`src/rtl/wir_pkg.sv`:
```
// rtl/wir_pkg.sv - shared WIR width, opcodes, capture value and strobe bundle
package wir_pkg;

  localparam int WIR_W = 3;

  localparam logic [WIR_W-1:0] OP_BYPASS   = 3'b000;
  localparam logic [WIR_W-1:0] OP_WPC      = 3'b001;
  localparam logic [WIR_W-1:0] OP_EXTEST   = 3'b010;
  localparam logic [WIR_W-1:0] OP_INTEST   = 3'b011;
  localparam logic [WIR_W-1:0] CAPTURE_VAL = 3'b001;

  typedef struct packed {
    logic bypass;
    logic wpc;
    logic extest;
    logic intest;
  } wir_strobes_t;

  localparam wir_strobes_t STROBES_BYPASS = '{bypass: 1'b1, default: 1'b0};

endpackage

```
`src/rtl/wir_decode.sv`:
```
// rtl/wir_decode.sv - combinational opcode to one-hot strobe and illegal flag
module wir_decode
  import wir_pkg::*;
(
  input  logic [WIR_W-1:0] opcode,
  output wir_strobes_t     strobes,
  output logic             illegal
);

  always_comb begin
    strobes = '0;
    illegal = 1'b0;
    case (opcode)
      OP_BYPASS: strobes.bypass = 1'b1;
      OP_WPC:    strobes.wpc    = 1'b1;
      OP_EXTEST: strobes.extest = 1'b1;
      OP_INTEST: strobes.intest = 1'b1;
      // Unassigned codes fall back to BYPASS so the wrapper stays transparent
      default: begin
        strobes.bypass = 1'b1;
        illegal        = 1'b1;
      end
    endcase
  end

endmodule

```
`src/rtl/wir_ctrl.sv`:
```
// rtl/wir_ctrl.sv - P1500 wrapper instruction register with registered decode
module wir_ctrl
  import wir_pkg::*;
(
  input  logic clk,
  input  logic rst,
  input  logic SelectWIR,
  input  logic CaptureWR,
  input  logic ShiftWR,
  input  logic UpdateWR,
  input  logic WSI,
  output logic WSO_wir,
  output logic wir_bypass,
  output logic wir_wpc,
  output logic wir_extest,
  output logic wir_intest,
  output logic wir_illegal
);

  logic [WIR_W-1:0] shift_reg;
  logic [WIR_W-1:0] update_reg;
  wir_strobes_t     dec_strobes;
  logic             dec_illegal;
  wir_strobes_t     strobes_q;
  logic             illegal_q;

  // Update samples the pre-edge shift stage, so update and shift may coincide
  always_ff @(posedge clk) begin
    if (rst) begin
      shift_reg  <= '0;
      update_reg <= OP_BYPASS;
    end else if (SelectWIR) begin
      if (CaptureWR)
        shift_reg <= CAPTURE_VAL;
      else if (ShiftWR)
        shift_reg <= {WSI, shift_reg[WIR_W-1:1]};
      if (UpdateWR)
        update_reg <= shift_reg;
    end
  end

  wir_decode u_decode (
    .opcode  (update_reg),
    .strobes (dec_strobes),
    .illegal (dec_illegal)
  );

  always_ff @(posedge clk) begin
    if (rst) begin
      strobes_q <= STROBES_BYPASS;
      illegal_q <= 1'b0;
    end else begin
      strobes_q <= dec_strobes;
      illegal_q <= dec_illegal;
    end
  end

  assign WSO_wir     = shift_reg[0];
  assign wir_bypass  = strobes_q.bypass;
  assign wir_wpc     = strobes_q.wpc;
  assign wir_extest  = strobes_q.extest;
  assign wir_intest  = strobes_q.intest;
  assign wir_illegal = illegal_q;

endmodule

```
`config.mk`:
```
export PLATFORM = ihp-sg13g2
export DESIGN_NAME = wir_ctrl
export DESIGN_NICKNAME = d
export VERILOG_FILES = /design/src/rtl/wir_pkg.sv /design/src/rtl/wir_decode.sv /design/src/rtl/wir_ctrl.sv
export SDC_FILE = /design/constraint.sdc
export NUM_CORES = 1
export LEC_CHECK = 0
export BUFFER_PORTS_ARGS = -buffer_cell sg13g2_buf_2
export CORE_AREA = 18 18 81 84
export CTS_CLUSTER_DIAMETER = 120
export DETAILED_ROUTE_END_ITERATION = 8
export DIE_AREA = 0 0 99 102
export PLACE_DENSITY_LB_ADDON = 0.2
export SETUP_SLACK_MARGIN = 0.5
export SYNTH_ARGS = -nofsm -noshare
export SYNTH_HDL_FRONTEND = slang
export SYNTH_SLANG_ARGS = --single-unit
```
`constraint.sdc`:
```
create_clock -name clk -period 0.8 [get_ports clk]
set_input_delay 0.04 -clock clk [delete_from_list [all_inputs] [get_ports clk]]
set_output_delay 0.04 -clock clk [all_outputs]
set_load 0.005 [all_outputs]
```
==> impl_metrics.py, run 1 <==
metrics = {
    "status": {
        "status": "finished clean",
    },
    "sta": {
        "max_freq_mhz": 1980,
        "hold_viol": 0,
        "rsz0062_at_grt": "true",
        "tightestPinTransition_ns": 0.133,
        "relSlewSlack_pct": 94.7,
        "finalCritPeriodShare_pct": 63.1,
        "fin_crit_ns": 0.505,
        "tns_ns": 0,
        "drv_fanout": 0,
        "drv_slew": 0,
        "skew_ns": 0.00583,
        "setup_violations": 0,
    },
    "clock_tree": {
        "postCtsSetupRepairBufs": 0,
        "clkLatencyLatePin_ns": 0.16,
        "path_clk_slew_ns": 0.06,
        "ctsHoldBuffers": 0,
        "htree_levels": 1,
        "cts_root_buf": "buf_2",
        "cts_inserted_buffers": 3,
        "cts_tree": "built",
        "cts_sinks": 11,
        "clockBufferDepth": 2,
    },
    "cells_and_area": {
        "nets": 76,
        "post_layout_nonfiller_instances": 68,
        "areaGrowthSynthToFinish_pct": 30.8,
        "multiInputGateArea_sq_um": 259,
        "insertedDiodeCount": 0,
        "utilization_pct": 26.1,
        "drive_gt1_share_pct": 33.8,
        "n_fill_cell": 287,
        "register_area_sq_um": 548,
    },
    "run": {
        "drv_cap": 0,
    },
    "route": {
        "postRouteAntennaNets": 0,
        "dr_total_vias": 316,
        "drcViolationCount": 0,
        "drt_iter0_drc": 9,
        "wl_mm": 1.23,
        "via_per_inst": 4.65,
        "routedWlPerCell_um": 18.1,
        "dr.pass1.iters": 3,
    },
    "yosys": {
        "ys_warn_count": 1,
        "ys_top_cells_by_area": "dfrbpq_1 (67%), nand2_1 (6.3%), a21oi_1 (5.7%), nand3_1 (3.4%), and3_1 (3.2%)",
        "yosysTopAreaCell": "dfrbpq_1",
        "synth_seq_cells": 11,
        "yosysMostFrequentCell": "dfrbpq_1",
        "syn_avg_cell_area_sq_um": 19.5,
        "synthDistinctLibCells": 13,
        "netlist_instances": 41,
        "netlist_top_cells_count": "dfrbpq_1 (11), nand2_1 (7), a21oi_1 (5)",
        "yosysSeqAreaShare_pct": 67.3,
        "syn-cell-area_sq_um": 800,
        "synth_top_cell_area_share_pct": 67.3,
        "synth_ff_type": "dfrbpq_1",
    },
    "worst_setup_path": {
        "cp_cell_sequence": "nor2_2 > and3_1",
        "crit_required_ns": 0.85,
        "startpoint": "update_reg[2]",
        "cp_max_fo": 4,
        "r2r-start": "update_reg[2]",
        "reg2regPathDepth": 2,
        "reg2reg_setup_slack_ns": 0.29,
        "cp-end-kind": "register",
        "arrival_ns": 0.55,
        "path_class": "register to register",
        "slowest_delay_ns": 0.21,
        "critPathLaunchType": "register",
        "cp_slowest_cell": "dfrbpq_2",
        "r2r_end": "wir_intest",
    },
    "floorplanning": {
        "tapCellCount": 0,
        "boundaryPins": 13,
        "coreArea_sq_um": 4010,
        "chipWidth_um": 99,
        "die_area_sq_um": 10100,
        "std_cell_rows": 17,
        "start_util_pct": 20.0,
        "chipHeight_um": 102,
    },
    "global_route": {
        "grt_pass1_vias": 337,
        "antenna_found_initial": 0,
        "grt-ovfl-total": 0,
        "grt_pass1_wl_mm": 1.97,
        "grt_use_total_pct": 1.91,
        "grt_max_degree": 9,
    },
    "min_path": {
        "min-delay-start": "rst",
        "hold_depth": 2,
        "hold_path_class": "input pin to register",
        "hold_end": "shift_reg[2]",
    },
    "power": {
        "cellPowerDensity_nw_per_um2": 936,
        "leakage_nw": 187,
        "fin_total_pwr_mw": 0.980,
        "ir_worst_vdd_mv": 6.05,
    },
    "place": {
        "io_buffers": 12,
        "placedCellCount": 64,
        "dp_hpwl_um": 950,
        "gp_congestion": 0.502,
    },
}
kinds of logic after synthesis:
group	count (synthesis)	share of synthesized area, %
other	1	0.907
AOI/OAI and AO/OA	7	7.94
DFF	11	67.3
buffers and inverters	2	1.36
and+or+nand+nor	20	22.4
worst max-delay path, delay by kind of cell (launching register included):
kind             cells  cell delay [ns]
DFF                  1             0.21
and+or+nand+nor      2             0.18
report_power, final:
| part | internal (mW) | switching [mW] |
|---|---|---|
| logic | 0.0181 | 0.0274 |
| clock network | 0.0785 | 0.107 |
| registers | 0.745 | 0.00389 |
layout make-up:
cell class,instances,share of cell area [%]
Clock buffer,3,2.60
Inverter,2,1.04
Timing Repair Buffer,13,11.1
Clock inverter,1,0.520
Sequential cell,11,52.3
Tie cell,11,7.63
Multi-Input combinational cell,27,24.8
worst max-delay path by stage:
stage / to / slack, ns
4_1_cts: wir_intest / 0.28
6_report: wir_intest / 0.29
3_3_place_gp: shift_reg[0] / 0.27
3_5_place_dp: shift_reg[0] / 0.26
2_1_floorplan: wir_extest / 0.34
5_1_grt: wir_extest / 0.25
routing by layer:
layer	vias up	global-route usage, %	routed length [um]
Metal1	193	-	-
Metal2	123	3.71	585
Metal3	0	3.86	643
Metal4	0	0	0
Metal5	-	0	0
stage by stage:
stage	area, sq um	hold WS, ns	worst slack [ns]
2_1_floorplan	882	0.0927	0.342
3_3_place_gp	998	0.224	0.271
3_5_place_dp	998	0.223	0.261
4_1_cts	1030	0.0377	0.284
5_1_grt	1050	0.0369	0.253
6_report	1050	0.0415	0.295
what timing repair did:
action                                 CTS  global route
resized for setup                        1             3
setup endpoints to repair               17            17
endpoints found under the hold margin    0             0
pin swaps                                0             0
cells in the final DEF (no fill, tap or decap), drive strengths merged:
| cell | instances |
|---|---|
| dfrbpq | 11 |
| inv | 3 |
| tiehi | 11 |
| o21ai | 2 |
| nand2 | 7 |
| and3 | 2 |
| buf | 16 |
| nor4 | 1 |
| nor2 | 1 |
| nand3 | 3 |
| nand4 | 2 |
| a21oi | 5 |
| nor2b | 2 |
| nor3 | 2 |
(Power assumes the default switching activity.)
==> run 2: changes to the inputs <==
Settings changed: ABC_AREA set to 1.
==> impl_metrics.py, run 2 <==
metrics = {
    "status": {
        "status": "finished clean",
    },
    "floorplanning": {
        "coreArea_sq_um": 4010,
        "chipWidth_um": 99,
        "chipHeight_um": 102,
        "boundaryPins": 13,
        "tapCellCount": 0,
        "start_util_pct": 21.2,
        "std_cell_rows": 17,
        "die_area_sq_um": 10100,
    },
    "place": {
        "dp_hpwl_mm": 1.01,
        "io_buffers": 12,
        "gp_congestion": 0.503,
    },
    "clock_tree": {
        "cts_sinks": 11,
        "clkLatencyLatePin_ns": 0.16,
        "path_clk_slew_ns": 0.06,
        "htree_levels": 1,
        "clockBufferDepth": 2,
        "cts_tree": "built",
        "cts_inserted_buffers": 3,
        "cts_root_buf": "buf_2",
    },
    "global_route": {
        "antenna_found_initial": 0,
        "grt_use_total_pct": 2.03,
        "grt_pass1_wl_mm": 2.04,
        "busiest_layer": "Metal2",
        "grtUsagemetal3_pct": 3.38,
        "grt_pass1_vias": 346,
        "grt-ovfl-total": 0,
        "use_metal4_pct": 0,
        "metal2_usage_pct": 4.89,
        "grt_max_degree": 7,
    },
    "yosys": {
        "ys_top_cells_by_area": "dfrbpq_1 (63%), nand2_1 (10%), o21ai_1 (5.3%), inv_1 (5.1%), nor2_1 (5.1%)",
        "ys_warn_count": 1,
        "netlist_top_cells_count": "nand2_1 (12), dfrbpq_1 (11), inv_1 (8)",
        "yosysSeqAreaShare_pct": 63.3,
        "syn-cell-area_sq_um": 851,
        "yosysMostFrequentCell": "nand2_1",
        "synth_top_cell_area_share_pct": 63.3,
        "synthDistinctLibCells": 10,
        "synth_ff_type": "dfrbpq_1",
        "netlist_instances": 52,
        "synth_seq_cells": 11,
        "syn_avg_cell_area_sq_um": 16.4,
        "yosysTopAreaCell": "dfrbpq_1",
    },
    "cells_and_area": {
        "drive_gt1_share_pct": 40.7,
        "areaGrowthSynthToFinish_pct": 34.3,
        "layout_common_cells": "buf_2 (16), tiehi (11), nand2_1 (8), inv_1 (7), dfrbpq_2 (6)",
        "insertedDiodeCount": 0,
        "utilization_pct": 28.5,
        "final_common_cell": "buf_2",
        "nets": 89,
    },
    "power": {
        "cellPowerDensity_nw_per_um2": 927,
        "ir_worst_vdd_mv": 8.13,
        "fin_total_pwr_mw": 1.06,
        "leakage_nw": 182,
    },
    "route": {
        "via_per_inst": 4.28,
        "dr_total_vias": 347,
        "drcViolationCount": 0,
        "drt_iter0_drc": 11,
        "postRouteAntennaNets": 0,
        "dr.pass1.iters": 4,
        "wl_mm": 1.27,
        "routedWlPerCell_um": 15.7,
    },
    "sta": {
        "drv_slew": 0,
        "tightestPinTransition_ns": 0.167,
        "finalCritPeriodShare_pct": 62.1,
        "hold_ws_ns": 0.0244,
        "skew_ns": 0.000650,
        "setup_violations": 0,
        "max_freq_mhz": 2010,
        "hold_viol": 0,
        "relSlewSlack_pct": 93.3,
        "rsz0062_at_grt": "true",
        "fin_crit_ns": 0.497,
        "tns_ns": 0,
        "drv_fanout": 0,
    },
    "worst_setup_path": {
        "critPathLaunchType": "register",
        "arrival_ns": 0.55,
        "crit_required_ns": 0.85,
        "reg2regPathDepth": 4,
        "cp_max_fo": 3,
        "r2r-start": "shift_reg[2]",
        "path_class": "register to register",
        "cp-end-kind": "register",
        "r2r_end": "shift_reg[1]",
        "reg2reg_setup_slack_ns": 0.30,
    },
    "min_path": {
        "hold_depth": 2,
        "hold_path_class": "input pin to register",
        "hold_end": "wir_illegal",
        "min-delay-start": "rst",
    },
    "run": {
        "drv_cap": 0,
    },
}
## run 2: cell count changes in the layout (fill, tap and decap cells not counted), moves of 2 or more
cell / delta
nand2_2: +5
nand3_1: -3
nand4_1: -2
nor2_1: +3
o21ai_1: +3
and3_1: -2
inv_1: +4
nor2b_1: +2
nor2_2: +2
## run 2: timing repair
item / 4_1_cts / 5_1_grt
endpoints found under the hold margin: 0 / 0
hold buffers: 0 / 0
setup buffers: 3 / 0
resized for setup: 7 / 2
gates cloned: 0 / 0
pin swaps: 2 / 0
endpoints found under the setup margin: 17 / 17
## run 2: where the power goes
part | switching (mW) | total, mW | internal, mW
registers | 0.0125 | 0.787 | 0.774
logic | 0.0442 | 0.0845 | 0.0403
clock network | 0.110 | 0.189 | 0.0786
## run 2: how the worst max path moves through the flow
stage / slack, ns / start / endpoint / cells past startpoint
finish: 0.30 / shift_reg[2] / shift_reg[1] / 4
global route: 0.26 / shift_reg[0] / WSO_wir / 1
CTS: 0.30 / shift_reg[0] / WSO_wir / 1
detailed placement: 0.25 / CaptureWR / shift_reg[0] / 4
global placement: 0.28 / CaptureWR / shift_reg[0] / 4
floorplan: 0.34 / shift_reg[2] / shift_reg[1] / 4
## run 2: layer usage
layer | wire, um | vias to the layer above
Metal5 | 0 | -
Metal4 | 2 | 0
Metal3 | 594 | 2
Metal2 | 677 | 131
Metal1 | - | 214
## run 2: cell families after synthesis
kind of cell / Yosys count / synth area share, %
AO/OA/AOI/OAI: 8 / 8.53
buffers and inverters: 8 / 5.12
flip-flops: 11 / 63.3
other: 1 / 0.853
AND/OR/NAND/NOR: 24 / 22.2
## run 2: through the flow
stage / cell area, sq um / worst slack [ns] / std cells
2_1_floorplan: 953 / 0.339 / 62
3_3_place_gp: 1060 / 0.275 / 74
3_5_place_dp: 1060 / 0.253 / 74
4_1_cts: 1140 / 0.296 / 81
5_1_grt: 1140 / 0.264 / 81
6_report: 1140 / 0.303 / 81
## run 2: area by class of cell
| type | instances | area (sq um) |
|---|---|---|
| clock inverters | 1 | 5.44 |
| clock buffers | 3 | 27.2 |
| tie cells | 11 | 79.8 |
| repair buffers | 15 | 132 |
| inverters | 8 | 50.8 |
| flip-flops and latches | 11 | 550 |
| fillers | 279 | 2870 |
| multi-input cells | 32 | 298 |
## run 2: critical path, stage by stage, from the launching register on
cell and delay [ns]:
dfrbpq_2 0.21, nand2_2 0.05, nand2_2 0.03, nand2_1 0.04, nor2b_1 0.05
